==> config.mk <==
export PLATFORM = asap7
export DESIGN_NAME = count_event_logger
export DESIGN_NICKNAME = d
export VERILOG_FILES = /design/src/rtl/count_event_logger.sv
export SDC_FILE = /design/constraint.sdc
export NUM_CORES = 1
export LEC_CHECK = 0
export BUFFER_PORTS_ARGS = -buffer_cell BUFx2_ASAP7_75t_R
export CORE_MARGIN = 1
export CORE_UTILIZATION = 32
export CORNER = TC
export CTS_CLUSTER_DIAMETER = 15
export DETAILED_ROUTE_END_ITERATION = 10
export HOLD_SLACK_MARGIN = 15.0
export PLACE_DENSITY = 0.46
export SYNTH_ARGS = -nofsm -noshare
export SYNTH_HDL_FRONTEND = slang
export SYNTH_SLANG_ARGS = --single-unit
==> constraint.sdc <==
# times in ps, capacitances in fF
create_clock -name clk -period 501 [get_ports clk]
set_input_delay 0 -clock clk [delete_from_list [all_inputs] [get_ports clk]]
set_output_delay 0 -clock clk [all_outputs]
set_load 2 [all_outputs]
==> src/rtl/count_event_logger.sv <==
// count_event_logger
//   Watches an up/down counter (count + direction) every clock. It flags
//   wrap-up (MAX->0 counting up), wrap-down (0->MAX counting down) and
//   threshold arrival (count reaches thresh from another value). Each event
//   becomes one timestamped record in a show-ahead FIFO, and a consumer
//   drains that FIFO over valid/ready.
//
//   Optional feature: define EVT_DROP_CNT_EN to add the drop_cnt port, a
//   saturating count of records dropped because the FIFO was full.
//
// Ports
//   clk, reset  rising-edge clock, async active-high reset
//   counter     counter direction (1=up, 0=down)
//   count       counter value
//   thresh      threshold compare value (quasi-static)
//   evt_valid   FIFO head holds a record
//   evt_ready   consumer takes the head this cycle
//   evt_data    {ts[7:0], count, thr, wrap_dn, wrap_up}; zero when empty
//   evt_level   FIFO occupancy, 0..DEPTH
//   overflow    sticky: a record was dropped
//   drop_cnt    dropped-record count, saturates at 255 (EVT_DROP_CNT_EN only)
module count_event_logger #(
  parameter int WIDTH = 4,
  parameter int DEPTH = 8
) (
  input  logic                       clk,
  input  logic                       reset,
  input  logic                       counter,
  input  logic [WIDTH-1:0]           count,
  input  logic [WIDTH-1:0]           thresh,
  output logic                       evt_valid,
  input  logic                       evt_ready,
  output logic [WIDTH+10:0]          evt_data,
  output logic [$clog2(DEPTH+1)-1:0] evt_level,
  output logic                       overflow
`ifdef EVT_DROP_CNT_EN
  ,
  output logic [7:0]                 drop_cnt
`endif
);

  localparam int AW = $clog2(DEPTH);
  localparam int LW = $clog2(DEPTH+1);
  localparam logic [WIDTH-1:0] MAX = {WIDTH{1'b1}};

  logic [7:0]        ts;
  logic [WIDTH-1:0]  prev;
  logic              prev_vld;
  logic [WIDTH+10:0] mem [DEPTH];
  logic [AW-1:0]     wr_ptr, rd_ptr;
  logic [LW-1:0]     level;

  logic wrap_up, wrap_dn, thr, push, pop, full, accept, drop;
  logic [WIDTH+10:0] rec;

  always_comb begin
    wrap_up = counter & (prev == MAX) & (count == '0);
    wrap_dn = ~counter & (prev == '0) & (count == MAX);
    thr     = (count == thresh) & (prev != thresh);
    push    = prev_vld & (wrap_up | wrap_dn | thr);
    rec     = {ts, count, thr, wrap_dn, wrap_up};
    full    = (level == LW'(DEPTH));
    pop     = evt_valid & evt_ready;
    // A full FIFO still takes a record when the head leaves on the same edge.
    accept  = push & (~full | pop);
    drop    = push & ~accept;
  end

  assign evt_valid = (level != '0);
  // Gate the head so evt_data reads zero when empty; the RAM itself is unreset.
  assign evt_data  = evt_valid ? mem[rd_ptr] : '0;
  assign evt_level = level;

  always_ff @(posedge clk or posedge reset) begin
    if (reset) begin
      ts       <= '0;
      prev     <= '0;
      prev_vld <= 1'b0;
      wr_ptr   <= '0;
      rd_ptr   <= '0;
      level    <= '0;
      overflow <= 1'b0;
    end else begin
      ts       <= ts + 8'd1;
      prev     <= count;
      prev_vld <= 1'b1;
      if (accept) wr_ptr <= wr_ptr + 1'b1;
      if (pop)    rd_ptr <= rd_ptr + 1'b1;
      if (accept & ~pop)      level <= level + 1'b1;
      else if (~accept & pop) level <= level - 1'b1;
      if (drop) overflow <= 1'b1;
    end
  end

  always_ff @(posedge clk) begin
    if (accept) mem[wr_ptr] <= rec;
  end

`ifdef EVT_DROP_CNT_EN
  always_ff @(posedge clk or posedge reset) begin
    if (reset)                       drop_cnt <= '0;
    else if (drop && drop_cnt != '1) drop_cnt <= drop_cnt + 8'd1;
  end
`endif

endmodule

==> asap7_excerpts/config.mk <==
# Excerpt of asap7/config.mk
# The design's config.mk overrides what is set with ?=.
export DONT_USE_CELLS          = *x1p*_ASAP7* *xp*_ASAP7*
export DONT_USE_CELLS          += SDF* ICG*
export IO_PLACER_H             ?= M4
export IO_PLACER_V             ?= M5
export PLACE_DENSITY ?= 0.60
export MIN_ROUTING_LAYER       ?= M2
export MIN_CLK_ROUTING_LAYER   ?= M4
export MAX_ROUTING_LAYER       ?= M7
==> asap7_excerpts/tech.lef <==
# Excerpt of asap7/lef/asap7_tech_1x_201209.lef
LAYER M1
  TYPE ROUTING ;
  DIRECTION VERTICAL ;
  PITCH 0.036 ;
  WIDTH 0.018 ;
END M1
LAYER M2
  TYPE ROUTING ;
  DIRECTION HORIZONTAL ;
  WIDTH 0.018 ;
  PITCH 0.045 0.036 ;
END M2
LAYER M3
  TYPE ROUTING ;
  DIRECTION VERTICAL ;
  PITCH 0.036 ;
  WIDTH 0.018 ;
END M3
LAYER M4
  TYPE ROUTING ;
  DIRECTION HORIZONTAL ;
  PITCH 0.048 ;
  WIDTH 0.024 ;
END M4
LAYER M5
  TYPE ROUTING ;
  DIRECTION VERTICAL ;
  PITCH 0.048 ;
  WIDTH 0.024 ;
END M5
LAYER M6
  TYPE ROUTING ;
  DIRECTION HORIZONTAL ;
  PITCH 0.064 ;
  WIDTH 0.032 ;
END M6
LAYER M7
  TYPE ROUTING ;
  DIRECTION VERTICAL ;
  PITCH 0.064 ;
  WIDTH 0.032 ;
  TYPE ROUTING ;
  DIRECTION VERTICAL ;
END M7
# Excerpt of asap7/lef/asap7sc7p5t_28_R_1x_220121a.lef
SITE asap7sc7p5t
  CLASS CORE ;
  SIZE 0.054 BY 0.270 ;
END asap7sc7p5t
==> asap7_excerpts/setRC.tcl <==
# Excerpt of asap7/setRC.tcl
# kohm/um and fF/um, for estimates until the routed wires are extracted.
set_layer_rc -layer M2 -resistance 4.62311E-02 -capacitance 1.84542E-01
set_layer_rc -layer M3 -resistance 3.63251E-02 -capacitance 1.53955E-01
set_layer_rc -layer M4 -resistance 2.03083E-02 -capacitance 1.89434E-01
set_layer_rc -layer M5 -resistance 1.93005E-02 -capacitance 1.71593E-01
set_layer_rc -layer M6 -resistance 1.18619E-02 -capacitance 1.76146E-01
set_layer_rc -layer M7 -resistance 1.25311E-02 -capacitance 1.47030E-01
set_wire_rc -signal -resistance 3.23151E-02 -capacitance 1.73323E-01
set_wire_rc -clock -resistance 5.13971E-02 -capacitance 1.44549E-01
==> asap7_excerpts/cells.lib <==
/* Parts of the Liberty data used for synthesis and timing (excerpt, values as in the source). It
   holds, for a selection of cell families, the type with the most total area after synthesis (run
   1). It also covers part of the worst setup path after layout (run 1). Delay tables are given for
   some arcs of that path, cut to the rows and columns near its slews and loads. Further tables are
   examples, with their first few index points only. Units and nominal conditions, the same in each
   file, are given once. Everything else is left out. */
/* asap7/lib/NLDM/asap7sc7p5t_AO_RVT_TT_nldm_211120.lib.gz */
library (asap7sc7p5t_AO_RVT_TT_nldm_211120) {
  delay_model : table_lookup;
  capacitive_load_unit (1,ff);
  leakage_power_unit : "1pW";
  time_unit : "1ps";
  voltage_unit : "1V";
  input_threshold_pct_fall : 50;
  input_threshold_pct_rise : 50;
  nom_temperature : 25;
  nom_voltage : 0.7;
  output_threshold_pct_fall : 50;
  output_threshold_pct_rise : 50;
  slew_lower_threshold_pct_fall : 10;
  slew_lower_threshold_pct_rise : 10;
  slew_upper_threshold_pct_fall : 90;
  slew_upper_threshold_pct_rise : 90;
  operating_conditions (PVT_0P7V_25C) {
    process : 1;
    temperature : 25;
    voltage : 0.7;
  }
  lu_table_template (delay_template_7x7_x1) {
    variable_1 : input_net_transition;
    variable_2 : total_output_net_capacitance;
  }
  cell (AO21x1_ASAP7_75t_R) {
    area : 0.08748;
    pin (Y) {
      direction : output;
      function : "(A1 * A2) + (B)";
      timing () {
        related_pin : "A2";
        timing_sense : positive_unate;
        timing_type : combinational;
        cell_rise (delay_template_7x7_x1) {
          index_1 ("20, 40, 80");
          index_2 ("0.72, 1.44");
          values ( \
            "21.2231, 24.5057", \
            "25.2341, 28.6033", \
            "30.7877, 34.2057" \
          );
        }
      }
    }
    pin (A1) {
      direction : input;
      capacitance : 0.556025;
    }
    pin (A2) {
      direction : input;
      capacitance : 0.57002;
    }
    pin (B) {
      direction : input;
      capacitance : 0.570737;
    }
  }
  cell (AOI21x1_ASAP7_75t_R) {
    area : 0.11664;
    leakage_power () {
      value : 126.959;
    }
    pin (Y) {
      direction : output;
      function : "(!A1 * !B) + (!A2 * !B)";
    }
    pin (A1) {
      direction : input;
      capacitance : 1.11252;
    }
    pin (A2) {
      direction : input;
      capacitance : 0.963289;
    }
    pin (B) {
      direction : input;
      capacitance : 1.13437;
    }
  }
}
/* asap7/lib/NLDM/asap7sc7p5t_SEQ_RVT_TT_nldm_220123.lib */
library (asap7sc7p5t_SEQ_RVT_TT_nldm_220123) {
  lu_table_template (delay_template_7x7) {
    variable_1 : input_net_transition;
    variable_2 : total_output_net_capacitance;
  }
  power_lut_template (passive_power_template_7x1) {
    variable_1 : input_transition_time;
  }
  cell (DFFASRHQNx1_ASAP7_75t_R) {
    area : 0.37908;
    pin (QN) {
      direction : output;
      function : "IQN";
      timing () {
        related_pin : "CLK";
        timing_sense : non_unate;
        timing_type : rising_edge;
        cell_rise (delay_template_7x7) {
          index_1 ("10, 20, 40");
          index_2 ("1.44, 2.88, 5.76");
          values ( \
            "58.1956, 66.7304, 80.8384", \
            "61.5683, 70.0939, 84.197", \
            "67.1315, 75.668, 89.7751" \
          );
        }
      }
    }
    pin (CLK) {
      direction : input;
      capacitance : 0.462899;
    }
    pin (D) {
      direction : input;
      capacitance : 0.561679;
    }
    pin (RESETN) {
      direction : input;
      capacitance : 0.73979;
    }
    pin (SETN) {
      direction : input;
      capacitance : 1.07945;
    }
    ff (IQN,IQNN) {
      clear : "!SETN";
      clocked_on : "CLK";
      next_state : "!D";
      preset : "!RESETN";
    }
  }
  cell (DFFHQNx1_ASAP7_75t_R) {
    area : 0.2916;
    leakage_power () {
      value : 229.737;
    }
    pin (QN) {
      direction : output;
      function : "IQN";
    }
    pin (CLK) {
      direction : input;
      capacitance : 0.474736;
      internal_power () {
        when : "(!D * !QN)";
        fall_power (passive_power_template_7x1) {
          index_1 ("5, 10");
          values ( \
            "0.573837, 0.570405" \
          );
        }
      }
    }
    pin (D) {
      direction : input;
      capacitance : 0.558822;
    }
    ff (IQN,IQNN) {
      clocked_on : "CLK";
      next_state : "!D";
    }
  }
}
/* asap7/lib/NLDM/asap7sc7p5t_SIMPLE_RVT_TT_nldm_211120.lib.gz */
library (asap7sc7p5t_SIMPLE_RVT_TT_nldm_211120) {
  lu_table_template (delay_template_7x7_x1) {
    variable_1 : input_net_transition;
    variable_2 : total_output_net_capacitance;
  }
  cell (AND2x2_ASAP7_75t_R) {
    area : 0.08748;
    leakage_power () {
      value : 149.786;
    }
    pin (Y) {
      direction : output;
      function : "(A * B)";
    }
    pin (A) {
      direction : input;
      capacitance : 0.483326;
    }
    pin (B) {
      direction : input;
      capacitance : 0.526322;
    }
  }
  cell (AND3x1_ASAP7_75t_R) {
    area : 0.08748;
    pin (Y) {
      direction : output;
      function : "(A * B * C)";
      timing () {
        related_pin : "A";
        timing_sense : positive_unate;
        timing_type : combinational;
        cell_rise (delay_template_7x7_x1) {
          index_1 ("20, 40, 80");
          index_2 ("0.72, 1.44");
          values ( \
            "26.0651, 29.7847", \
            "30.938, 34.7693", \
            "37.527, 41.366" \
          );
        }
      }
    }
    pin (A) {
      direction : input;
      capacitance : 0.589755;
    }
    pin (B) {
      direction : input;
      capacitance : 0.553015;
    }
    pin (C) {
      direction : input;
      capacitance : 0.55229;
    }
  }
  cell (NOR3x1_ASAP7_75t_R) {
    area : 0.16038;
    pin (Y) {
      direction : output;
      function : "(!A * !B * !C)";
      timing () {
        related_pin : "B";
        timing_sense : negative_unate;
        timing_type : combinational;
        cell_rise (delay_template_7x7_x1) {
          index_1 ("160, 320");
          index_2 ("2.88, 5.76, 11.52");
          values ( \
            "44.3119, 62.0796, 91.0274", \
            "53.9972, 78.1435, 115.479" \
          );
        }
      }
    }
    pin (A) {
      direction : input;
      capacitance : 1.31584;
    }
    pin (B) {
      direction : input;
      capacitance : 1.27821;
    }
    pin (C) {
      direction : input;
      capacitance : 1.2352;
    }
  }
}
# Word level (Yosys, flattened, before mapping)

Memory sizes are Yosys's and may differ from the RTL's.
Cells that the tools add are included.
W data, S select, Z words.

Register bits after elaboration: 24
Word-level logic and storage cells: 45
Memory bits (writable): 120
Memories kept: 1

Muxes and demuxes: 5
Bitwise operators: 18
Add/subtract/negate cells: 5
Equal/unequal tests: 5
Reductions and logical operators: 4

Memories:

| name | words | bits a word | rd ports | clocked after Yosys merged registers in | write ports | RTL line | RTL |
|---|---|---|---|---|---|---|---|
| mem  | 8     | 15          | 1        | 0                                       | 1           | 49       | `logic [WIDTH+10:0] mem [DEPTH];` |

Operators by type and width:

| kind                  | number |
|---|---|
| $mux W15              | 1 |
| $eq A4 B4 Y1 const B  | 3 |
| $and A1 B1 Y1         | 11 |
| $add A8 B1 Y8 const B | 1 |
| $logic_not A4 Y1      | 2 |
| $mux W4               | 2 |
| $add A3 B1 Y3 const B | 2 |
| $add A4 B1 Y4 const B | 1 |
| $eq A4 B4 Y1          | 1 |
| $ne A4 B4 Y1          | 1 |
| $not A1 Y1            | 4 |
| $reduce_bool A4 Y1    | 1 |
| $sub A4 B1 Y4 const B | 1 |
| $or A1 B1 Y1          | 3 |
| $mux W1               | 2 |
| $reduce_bool A2 Y1    | 1 |

# Logic depth before layout (Yosys ltp)

Gate-level depths: netlist (run 1).

Word-level depth: 11
Gate-level depth with buffers: 11

# Worst setup path after synthesis (run 1)

No wires, ideal clock.

Kind: reg2reg
Start point: register prev[3]
End point: register level[2] (netlist: evt_level[2])
Setup time: 27.1 ps
Cell stages (with the launch flop): 11
Required time: 473.9 ps
Arrival: 348.4 ps
Setup slack: 125.6 ps
Cell sequence: DFFASRHQNx1 > AND3x1 > AND4x1 > BUFx3 > AOI221x1 > BUFx6f > OR3x1 > BUFx3 > FAx1 > OA22x2 > XNOR2x1

Word-level cells in the longest chain between the ends: 10
Elaborated cells between the ends (all ways): 17
Classes of those cells: eq/ne: 2; mux: 1; bitwise: 12; reduce/logical: 2

Ends and longest elaborated chain:

| element                                               | RTL line | RTL |
|---|---|---|
| from (decl)                                           | 47       | `logic [WIDTH-1:0] prev;` |
| from (signal assigned)                                | 85       | `prev <= count;` |
| $eq A4 B4 Y1 or $logic_not A4 Y1 (tied branches)      | 57, 58   |  |
| $and A1 B1 Y1, on equally long branches (2 in series) | 57, 58   |  |
| $or A1 B1 Y1                                          | 60       | `push = prev_vld & (wrap_up \| wrap_dn \| thr);` |
| $or A1 B1 Y1 (*)                                      | 60       |  |
| $and A1 B1 Y1 (*)                                     | 60       |  |
| $and A1 B1 Y1 (*)                                     | 65       | `accept = push & (~full \| pop);` |
| $not A1 Y1                                            | 90       | `else if (~accept & pop) level <= level - 1'b1;` |
| $and A1 B1 Y1                                         | 90       |  |
| $reduce_bool A2 Y1 (no source line)                   | -        |  |
| to (signal assigned)                                  | 89       | `if (accept & ~pop) level <= level + 1'b1;` |
| to (signal assigned)                                  | 90       |  |
| to (decl)                                             | 51       | `logic [LW-1:0] level;` |

Mark *: on every way between the ends. The rest lies on a longest branch, timed or not.
A chain may end at the register's enable or synchronous reset.

# Final worst setup path (run 1)

Start point: register prev[3]
End point: memory mem[3][2] (netlist name)

Word-level cells in the longest chain between the ends: 9
Elaborated cells between the ends (all ways): 14
Classes of those cells: eq/ne: 2; mux: 2; bitwise: 9; reduce/logical: 1

Ends and longest elaborated chain:

| element                                               | RTL line | RTL |
|---|---|---|
| $eq A4 B4 Y1 or $logic_not A4 Y1 (tied branches)      | 57, 58   |  |
| $and A1 B1 Y1, on equally long branches (2 in series) | 57, 58   |  |
| $or A1 B1 Y1 (2 in series)                            | 60       |  |
| $and A1 B1 Y1                                         | 60       |  |
| $and A1 B1 Y1                                         | 65       |  |
| $mux W1                                               | 96       | `if (accept) mem[wr_ptr] <= rec;` |
| $mux W1 (not written as such)                         | 96       |  |
| to (decl)                                             | 49       |  |

Parallel ways exist; a longest one is shown, timed or not.

# Cells and area after synthesis (run 1), for the excerpt's cell types

Instances and area:

| cell                          | number | area of all instances (µm²) |
|---|---|---|
| DFFHQNx1                      | 120    | 34.992 |
| DFFASRHQNx1                   | 24     | 9.098 |
| AND2x2                        | 94     | 8.223 |
| AOI21x1                       | 66     | 7.698 |
| AO21x1                        | 44     | 3.849 |
| AND3x1                        | 15     | 1.312 |
| NOR3x1                        | 4      | 0.642 |
| types not in the excerpt (27) | 407    | 36.858 |
| all cells                     | 774    | 102.672 |

# Cell delays on the worst setup path of the routed design (run 1)

Extracted parasitics: loads include the wires, and delays are computed at the effective capacitance, not at the whole load.

Kind: reg2reg
Clock arrival at the launching flip-flop: 86.0 ps

Arc by arc:

| cell        | timing arc | transitions  | input wire delay (ps) | slew at the input (ps) | fanout | load (fF) | arc delay (ps) |
|---|---|---|---|---|---|---|---|
| DFFASRHQNx1 | CLK to QN  | rise to rise | 0.0                   | 14.9                   | 3      | 3.27      | 70.2 |
| AND3x1      | A to Y     | rise to rise | 0.2                   | 43.2                   | 1      | 0.68      | 31.2 |
| AND4x1      | D to Y     | rise to rise | 0.1                   | 13.0                   | 9      | 6.82      | 58.3 |
| AOI221x1    | C to Y     | rise to fall | 0.6                   | 68.8                   | 14     | 12.38     | 88.9 |
| NOR3x1      | B to Y     | fall to rise | 2.3                   | 172.3                  | 8      | 6.67      | 67.7 |
| AND3x2      | C to Y     | rise to rise | 0.3                   | 91.9                   | 15     | 15.40     | 71.1 |
| AO21x1      | A2 to Y    | rise to rise | 2.3                   | 79.8                   | 1      | 0.72      | 30.8 |

Arrival: 510.2 ps
Required time: 571.1 ps
Setup slack: 60.9 ps

==> summary.txt, run 1 <==
Floorplan
  • Rows: 66
  • Io pins: 33
  • Initial core utilization: 0.3223
  • Area of the core: 318.5 µm²
  • Die area: 396.5 µm²
  • Die X: 19.91 µm
  • Die Y: 19.91 µm

Clock network
  • Sink Count: 144
  • CTS max path bufs: 2
  • CTS H-Tree Depth: 4
  • Skew-Pair Late Insertion Delay: 87 ps
  • Hold Buf Count CTS: 33
  • CTS tree: built
  • Root Driver: BUFx4
  • Post-cts sizing count: 0
  • Post-CTS setup buffer count: 0
  • Inserted Clock Buffers: 17
  • CTS clk-pin slew, worst paths: 17 ps

STA
  • FMAX: 2272 MHz
  • Max Transition Viols Final: 0
  • Final period util: 0.8783
  • Final worst slack: 60.95 ps
  • Setup TNS: 0 ps
  • Final setup viols: 0
  • Final Critical Period: 440.1 ps
  • Clk_skew: 7.989 ps
  • RSZ-0062 raised after global routing: false
  • Relative slew slack: 0.4532
  • Slew @ Worst Pin: 175.0 ps
  • Final hold vios: 0

Hold path
  • Hold path startpoint: thresh[1]
  • Tightest Hold Check Type: in -> reg

Setup path
  • Worst EP required: 571 ps
  • CP Max Fanout: 15
  • Crit path arrival time: 510 ps
  • Critical Path Start: prev[3]
  • CP Capture Type: flop
  • CP Launch Type: flop
  • R2R setup slack: 61 ps
  • Reg-to-Reg Start: prev[3]
  • Crit path kind: reg -> reg

Placed design
  • PortBufs: 32
  • Pre-CTS WS: 62.13 ps
  • GP Congestion: 0.5400
  • Post-DP HPWL: 1433 µm
  • Placed insts: 912

Synth
  • Async set-or-reset flop fraction in the synthesized netlist: 0.1667
  • Largest family of logic cells by synthesized area: simple AND/OR/NAND/NOR gates
  • Ys Warns: 1
  • Number of library cell types mapped by synthesis: 34
  • Cell count after synthesis: 774
  • Post-synthesis compound-gate area fraction: 0.2228
  • XOR/XNOR Fraction of Synth Area: 0.02684
  • Cell Area, Synth: 102.7 µm²
  • Syn avg cell area: 0.1327 µm²
  • Register area share after synthesis: 0.4294
  • Simple-Gate Fraction of Synth Area: 0.2387
  • Synth Register Bits: 144
  • Adder-Cell Fraction of Synth Area: 0.001988
  • Top FF cell, synth: DFFHQNx1

Global route
  • Tot GR Track Use: 0.07195
  • Remaining global-route overflow: 0
  • Vias in the first global route: 6167
  • First-pass GRT wire length: 3438 µm
  • Largest net degree at the start of global routing: 65

Cells and area
  • ANT cells: 0
  • Fin cells: 978
  • Share of cells above drive strength 1: 0.3853
  • Fin nets: 846
  • Area Growth Syn to Fin: 11.32%

Run
  • Max Cap Violations: 0

Detailed routing
  • Initial drt markers: 127
  • Routed vias: 6703
  • Final ANT Viol Nets: 0
  • Residual DRC: 0
  • Drt first pass iters: 3
  • Total Wirelength: 2265 µm
  • Vias per cell: 6.854
  • Routed len/inst: 2.316 µm

Power and ir drop
  • Leak Pwr: 102.0 nW
  • Max IR drop VDD: 3.099 mV
  • Power Density: 13690 mW/mm²

Outcome
  • Outcome: completed
## synthesized netlist by cell type (3+ instances only)
master	number	area (µm²)
AOI21x1	66	7.698
BUFx6f	5	0.7290
NOR2x1	10	0.8748
XNOR2x2	11	1.764
OA21x2	29	2.960
NAND2x1	88	7.698
AND3x1	15	1.312
AND2x4	8	1.166
INVx1	74	3.237
DFFASRHQNx1	24	9.098
BUFx2	42	3.062
OR4x1	8	0.8165
AO21x1	44	3.849
DFFHQNx1	120	34.99
OA211x2	62	7.232
AND4x1	3	0.3062
BUFx3	12	1.050
OR3x1	29	2.537
NOR3x1	4	0.6415
XOR2x2	4	0.6415
AND2x2	94	8.223
OAI21x1	5	0.5832
## cell families (layout without fill, tap and decap cells)
group,Yosys count,in the layout
and+or+nand+nor,267,267
AOI/OAI and AO/OA,210,210
DFF,144,144
buffers and inverters,134,182
xor gates and xnor gates,17,17
adders and majority gates,1,1
other,1,25
## critical path, cell delays in order, from the launching register on
cell	delay, ps
DFFASRHQNx1	70
AND3x1	31
AND4x1	58
AOI221x1	89
NOR3x1	68
AND3x2	71
AO21x1	31
## power by group
part           switching (mW)  total (mW)  internal [mW]  leakage [nW]
clock                   0.145       0.371          0.226          8.73
sequential             0.0676       0.565          0.497          30.4
combinational           0.293       0.629          0.335          62.9
## metrics by stage
stage,hold WS (ps),utilization,area (µm²),power (mW)
global placement,22.27,0.3324,105.9,1.200
detailed placement,21.56,0.3324,105.9,1.205
global route,15.60,0.3588,114.3,1.619
CTS,18.99,0.3586,114.2,1.575
floorplan,-10.38,-,103.7,1.103
finish,17.94,0.3588,114.3,1.565
## layout by cell type, fill, tap and decap left out, types with 2 or more instances in the layout
cell type	n
BUFx24	3
AOI21x1	66
INVx3	3
OR4x1	8
NAND2x1	88
INVx1	74
XNOR2x1	2
NOR3x1	4
BUFx2	68
OR4x2	2
BUFx3	9
AND4x1	3
OR2x2	2
OAI21x1	5
DFFHQNx1	120
OR3x1	29
NOR2x1	10
AO21x1	44
OA211x2	62
AND3x1	15
XOR2x2	4
AND2x2	94
TIEHIx1	25
DFFASRHQNx1	24
XNOR2x2	11
OA21x2	29
AND3x2	2
AND2x4	8
BUFx10	17
INVx5	3
AO21x2	2
## worst paths after layout
kind	to	depth (start not counted)
min in group asynchronous	prev[1]	7
worst min-delay path	mem[7][2]	5
max in group asynchronous	ts[3]	7
worst max-delay path	mem[3][2]	6
worst max register to register	mem[3][2]	6
worst min register to register	mem[1][7]	2
## sequential cells by signal, indices dropped and copies added, names as in the netlist
register and flops:
overflow 1, ts 8, wr_ptr 3, rd_ptr 3
prev_vld 1, mem 120, evt_level 4, prev 4
## metal layers
metal	track usage	wire (µm)	up-vias
M7	0	0	-
M6	0	0	0
M5	0.01333	29	0
M4	0.01996	138	26
M3	0.1450	1122	265
M2	0.1710	975	3769
M1	-	-	2643
## layout make-up
class / instances / area [µm²]
Clock buffer: 24 / 5.205
Clock inverter: 8 / 0.7290
Fill cell: 1539 / 204.2
Inverter: 74 / 3.237
Multi-Input combinational cell: 495 / 50.34
Sequential cell: 144 / 44.09
Tap cell: 132 / 3.849
Tie cell: 25 / 1.094
Timing Repair Buffer: 76 / 5.745
Power figures use the tool's default switching activity.
==> run 2, diff against run 1 <==
Settings changed: BUFFER_PORTS_ARGS -buffer_cell BUFx2_ASAP7_75t_R to unset, DONT_BUFFER_PORTS set to 1, PLACE_DENSITY 0.46 to 0.45.
==> summary.txt, run 2 (synthesis results as in run 1) <==
Run
  • Max Cap Violations: 0

Cells and area
  • Most frequent cells in the layout: 120 x DFFHQNx1, 94 x AND2x2, 88 x NAND2x1
  • Fin cells: 965
  • Area Growth Syn to Fin: 10.18%
  • ANT cells: 0
  • Largest regs: mem (120), ts (8)
  • Max reg flops: 120
  • Fin nets: 833
  • Biggest register: mem
  • Most common cell after layout, fill and taps aside: DFFHQNx1
  • Share of cells above drive strength 1: 0.3758

Clock network
  • CTS max path bufs: 2
  • Root Driver: BUFx4
  • Skew-Pair Late Insertion Delay: 87 ps
  • CTS H-Tree Depth: 4
  • Post-CTS setup buffer count: 0
  • CTS tree: built
  • Sink Count: 144
  • CTS clk-pin slew, worst paths: 16 ps
  • Inserted Clock Buffers: 17

STA
  • Final period util: 0.8411
  • Max Transition Viols Final: 0
  • FMAX: 2373 MHz
  • Final hold vios: 0
  • Setup TNS: 0 ps
  • Final Critical Period: 421.4 ps
  • Clk_skew: 6.841 ps
  • Slew @ Worst Pin: 186.5 ps
  • Final setup viols: 0
  • RSZ-0062 raised after global routing: false
  • Relative slew slack: 0.4173

Placed design
  • GP Congestion: 0.5303
  • PortBufs: 0
  • Post-DP HPWL: 1462 µm
  • Placed insts: 880

Setup path
  • Crit path kind: reg -> reg
  • CP Capture Type: flop
  • CP Launch Type: flop
  • Critical Path Start: prev[2]
  • Reg-to-Reg Start: prev[2]
  • CP Max Fanout: 22
  • Worst Reg-to-Reg Cells: 7
  • R2R setup slack: 80 ps
  • Crit path arrival time: 488 ps
  • Worst EP required: 568 ps
  • Reg-to-reg endpoint: mem[4][13]

Detailed routing
  • Routed vias: 6609
  • Final ANT Viol Nets: 0
  • Residual DRC: 0
  • Routed len/inst: 2.420 µm
  • Drt first pass iters: 4
  • Initial drt markers: 96
  • Total Wirelength: 2335 µm
  • Vias per cell: 6.849

Power and ir drop
  • Leak Pwr: 101.1 nW
  • Max IR drop VDD: 3.296 mV
  • Power Density: 13380 mW/mm²
  • Post-route total power: 1.514 mW

Global route
  • Remaining global-route overflow: 0
  • Tot GR Track Use: 0.07418
  • Vias in the first global route: 6111
  • Largest net degree at the start of global routing: 62
  • First-pass GRT wire length: 3480 µm

Floorplan
  • Die Y: 19.91 µm
  • Die area: 396.5 µm²
  • Io pins: 33
  • Initial core utilization: 0.3223
  • Rows: 66
  • Area of the core: 318.5 µm²
  • Die X: 19.91 µm

Outcome
  • Outcome: completed

Hold path
  • Tightest Hold Check Type: in -> async
==> run 2: cell type report <==
class | instances | area (µm²)
clock inverters | 5 | 0.3937
inverters | 74 | 3.237
clock buffers | 27 | 5.263
well taps | 132 | 3.849
repair buffers | 63 | 4.855
multi-input cells | 495 | 50.34
tie cells | 25 | 1.094
fillers | 1473 | 205.4
flip-flops and latches | 144 | 44.09
==> run 2: metal layers <==
| metal | track usage | wire (µm) |
|---|---|---|
| M7 | 0 | 0 |
| M5 | 0.01375 | 28 |
| M6 | 0 | 0 |
| M4 | 0.02366 | 130 |
| M2 | 0.1680 | 1008 |
| M3 | 0.1541 | 1167 |
==> run 2: report_power, final <==
group / internal (mW) / switching (mW)
registers: 0.498 / 0.0742
clock network: 0.218 / 0.138
logic: 0.306 / 0.279
==> run 2: through the flow <==
step,util,area (µm²),hold WS (ps),setup slack [ps]
final,0.3552,113.1,18.81,79.62
after global routing,0.3552,113.1,16.93,63.35
after floorplan,-,103.7,-10.38,125.6
after detailed placement,0.3253,103.6,-9.232,86.34
after global placement,0.3253,103.6,-9.112,92.53
after CTS,0.3552,113.1,17.04,81.52
==> run 2: worst max-delay path: stages (launching register included) <==
cell and delay, ps:
DFFASRHQNx1 69, OR4x1 43, NOR3x1 19, AOI221x1 56, BUFx3 47, OR4x1 96, AND2x2 49, AOI21x1 13
==> run 2: how the worst max path moves through the flow <==
stage                        end  cells after the start  slack, ps
global route          mem[4][13]                      7         63
global placement       mem[4][7]                      7         93
finish                mem[4][13]                      7         80
floorplan           evt_level[2]                     10        126
detailed placement     mem[4][7]                      7         86
CTS                    mem[4][8]                      7         82
==> run 2: timing repair <==
action,in CTS,in global routing
hold buffers,53,0
gates resized for setup,0,0
endpoints found under the hold margin,98,0
==> run 3, diff against run 2 <==
Clock period 501 ps to 430 ps, I/O delays scaled along.
==> summary.txt, run 3 (synthesis results as in run 1) <==
Floorplan
  • Die Y: 19.91 µm
  • Initial core utilization: 0.3223
  • Die X: 19.91 µm
  • Rows: 66
  • Io pins: 33
  • Die area: 396.5 µm²
  • Area of the core: 318.5 µm²

Clock network
  • CTS clk-pin slew, worst paths: 17 ps
  • Hold Buf Count CTS: 53
  • CTS H-Tree Depth: 4
  • CTS max path bufs: 2
  • CTS tree: built
  • Root Driver: BUFx4
  • Sink Count: 144
  • Skew-Pair Late Insertion Delay: 85 ps
  • Post-cts sizing count: 0
  • Post-CTS setup buffer count: 0
  • Inserted Clock Buffers: 17

STA
  • Final period util: 0.9469
  • Min Hold Slack: 20.64 ps
  • RSZ-0062 raised after global routing: false
  • Final hold vios: 0
  • FMAX: 2456 MHz
  • Clk_skew: 5.868 ps
  • Slew @ Worst Pin: 226.6 ps
  • Final Critical Period: 407.2 ps
  • Final setup viols: 0
  • Max Transition Viols Final: 0
  • Relative slew slack: 0.2919
  • Setup TNS: 0 ps

Global route
  • Largest net degree at the start of global routing: 75
  • Vias in the first global route: 6206
  • Tot GR Track Use: 0.07250
  • Remaining global-route overflow: 0
  • First-pass GRT wire length: 3470 µm

Cells and area
  • Area Growth Syn to Fin: 10.25%
  • Seq. cell area: 44.09 µm²
  • Largest regs: mem (120), ts (8)
  • # fillers: 1503
  • ANT cells: 0
  • Biggest register: mem
  • Share of cells above drive strength 1: 0.3802
  • Fin nets: 839
  • Max reg flops: 120
  • Most common cell after layout, fill and taps aside: DFFHQNx1
  • Most frequent cells in the layout: 120 x DFFHQNx1, 94 x AND2x2, 88 x NAND2x1
  • Multi-input gate area: 50.34 µm²

Detailed routing
  • Routed len/inst: 2.330 µm
  • Initial drt markers: 114
  • Residual DRC: 0
  • Vias per cell: 6.978
  • Total Wirelength: 2262 µm
  • Final ANT Viol Nets: 0
  • Routed vias: 6776
  • Drt first pass iters: 4

Setup path
  • Worst EP required: 430 ps
  • Crit path arrival time: 407 ps
  • Crit path kind: reg -> out
  • CP Max Fanout: 74
  • CP Launch Type: flop
  • CP Capture Type: output pin
  • R2R setup slack: 41 ps

Power and ir drop
  • Post-route total power: 1.724 mW
  • Power Density: 15230 mW/mm²
  • Leak Pwr: 101.0 nW
  • Max IR drop VDD: 4.624 mV

Placed design
  • GP Congestion: 0.5343
  • Post-DP HPWL: 1436 µm
  • PortBufs: 0

Run
  • Max Cap Violations: 0

Hold path
  • Tightest Hold Check Type: in -> reg

Outcome
  • Outcome: completed
==> run 3: cell count changes in the layout (fill, tap and decap cells not counted), moves of 3 or more <==
cell / before / now
BUFx3: 8 / 15
BUFx4f: 4 / 0
INVx3: 4 / 1
INVx4: 0 / 5
INVx6: 0 / 3
==> run 3: critical path: stages, from the launching register on <==
cell         delay (ps)
DFFASRHQNx1          73
BUFx10               39
OA211x2              65
OR3x1                35
OA211x2              43
==> run 3: path summary, 6_finish.rpt <==
path,startpoint,endpoint,cells after the start
worst max-delay path,rd_ptr[0],evt_data[5],4
min in group asynchronous,reset,prev[0],7
worst max register to register,prev[0],mem[5][3],9
worst min-delay path,thresh[0],mem[3][2],5
worst min register to register,mem[3][14],mem[3][14],2
max in group asynchronous,reset,ts[4],7
==> run 3: where the power goes <==
part | leakage, nW | switching (mW) | total [mW] | internal [mW]
combinational | 63.5 | 0.335 | 0.695 | 0.360
sequential | 30.4 | 0.0757 | 0.655 | 0.579
clock | 7.08 | 0.179 | 0.373 | 0.195
==> run 3: metrics by stage <==
stage | std cells | util | worst slack [ps] | cell area (µm²)
floorplan | 798 | - | 54.58 | 103.7
global placement | 886 | 0.3269 | 63.46 | 104.1
detailed placement | 886 | 0.3269 | 59.06 | 104.1
CTS | 971 | 0.3554 | 44.52 | 113.2
global route | 971 | 0.3554 | 26.93 | 113.2
finish | 971 | 0.3554 | 22.82 | 113.2
==> run 3: layout make-up <==
| cell class | instances | area share |
|---|---|---|
| timing repair buffer | 69 | 0.04753 |
| clock buffer | 19 | 0.03284 |
| tie | 25 | 0.009660 |
| multi-input combinational | 495 | 0.4447 |
| tap | 132 | 0.03400 |
| inverter | 74 | 0.02859 |
| clock inverter | 13 | 0.01314 |
| sequential | 144 | 0.3895 |
==> run 3: layer usage <==
layer	share of wire	global-route usage	wire length, µm	vias up
M3	0.51	0.1505	1143	246
M4	0.057	0.01956	130	26
M2	0.42	0.1666	958	3878
M1	-	-	-	2626
M6	0	0	0	0
M5	0.013	0.01458	30	0
M7	0	0	0	-
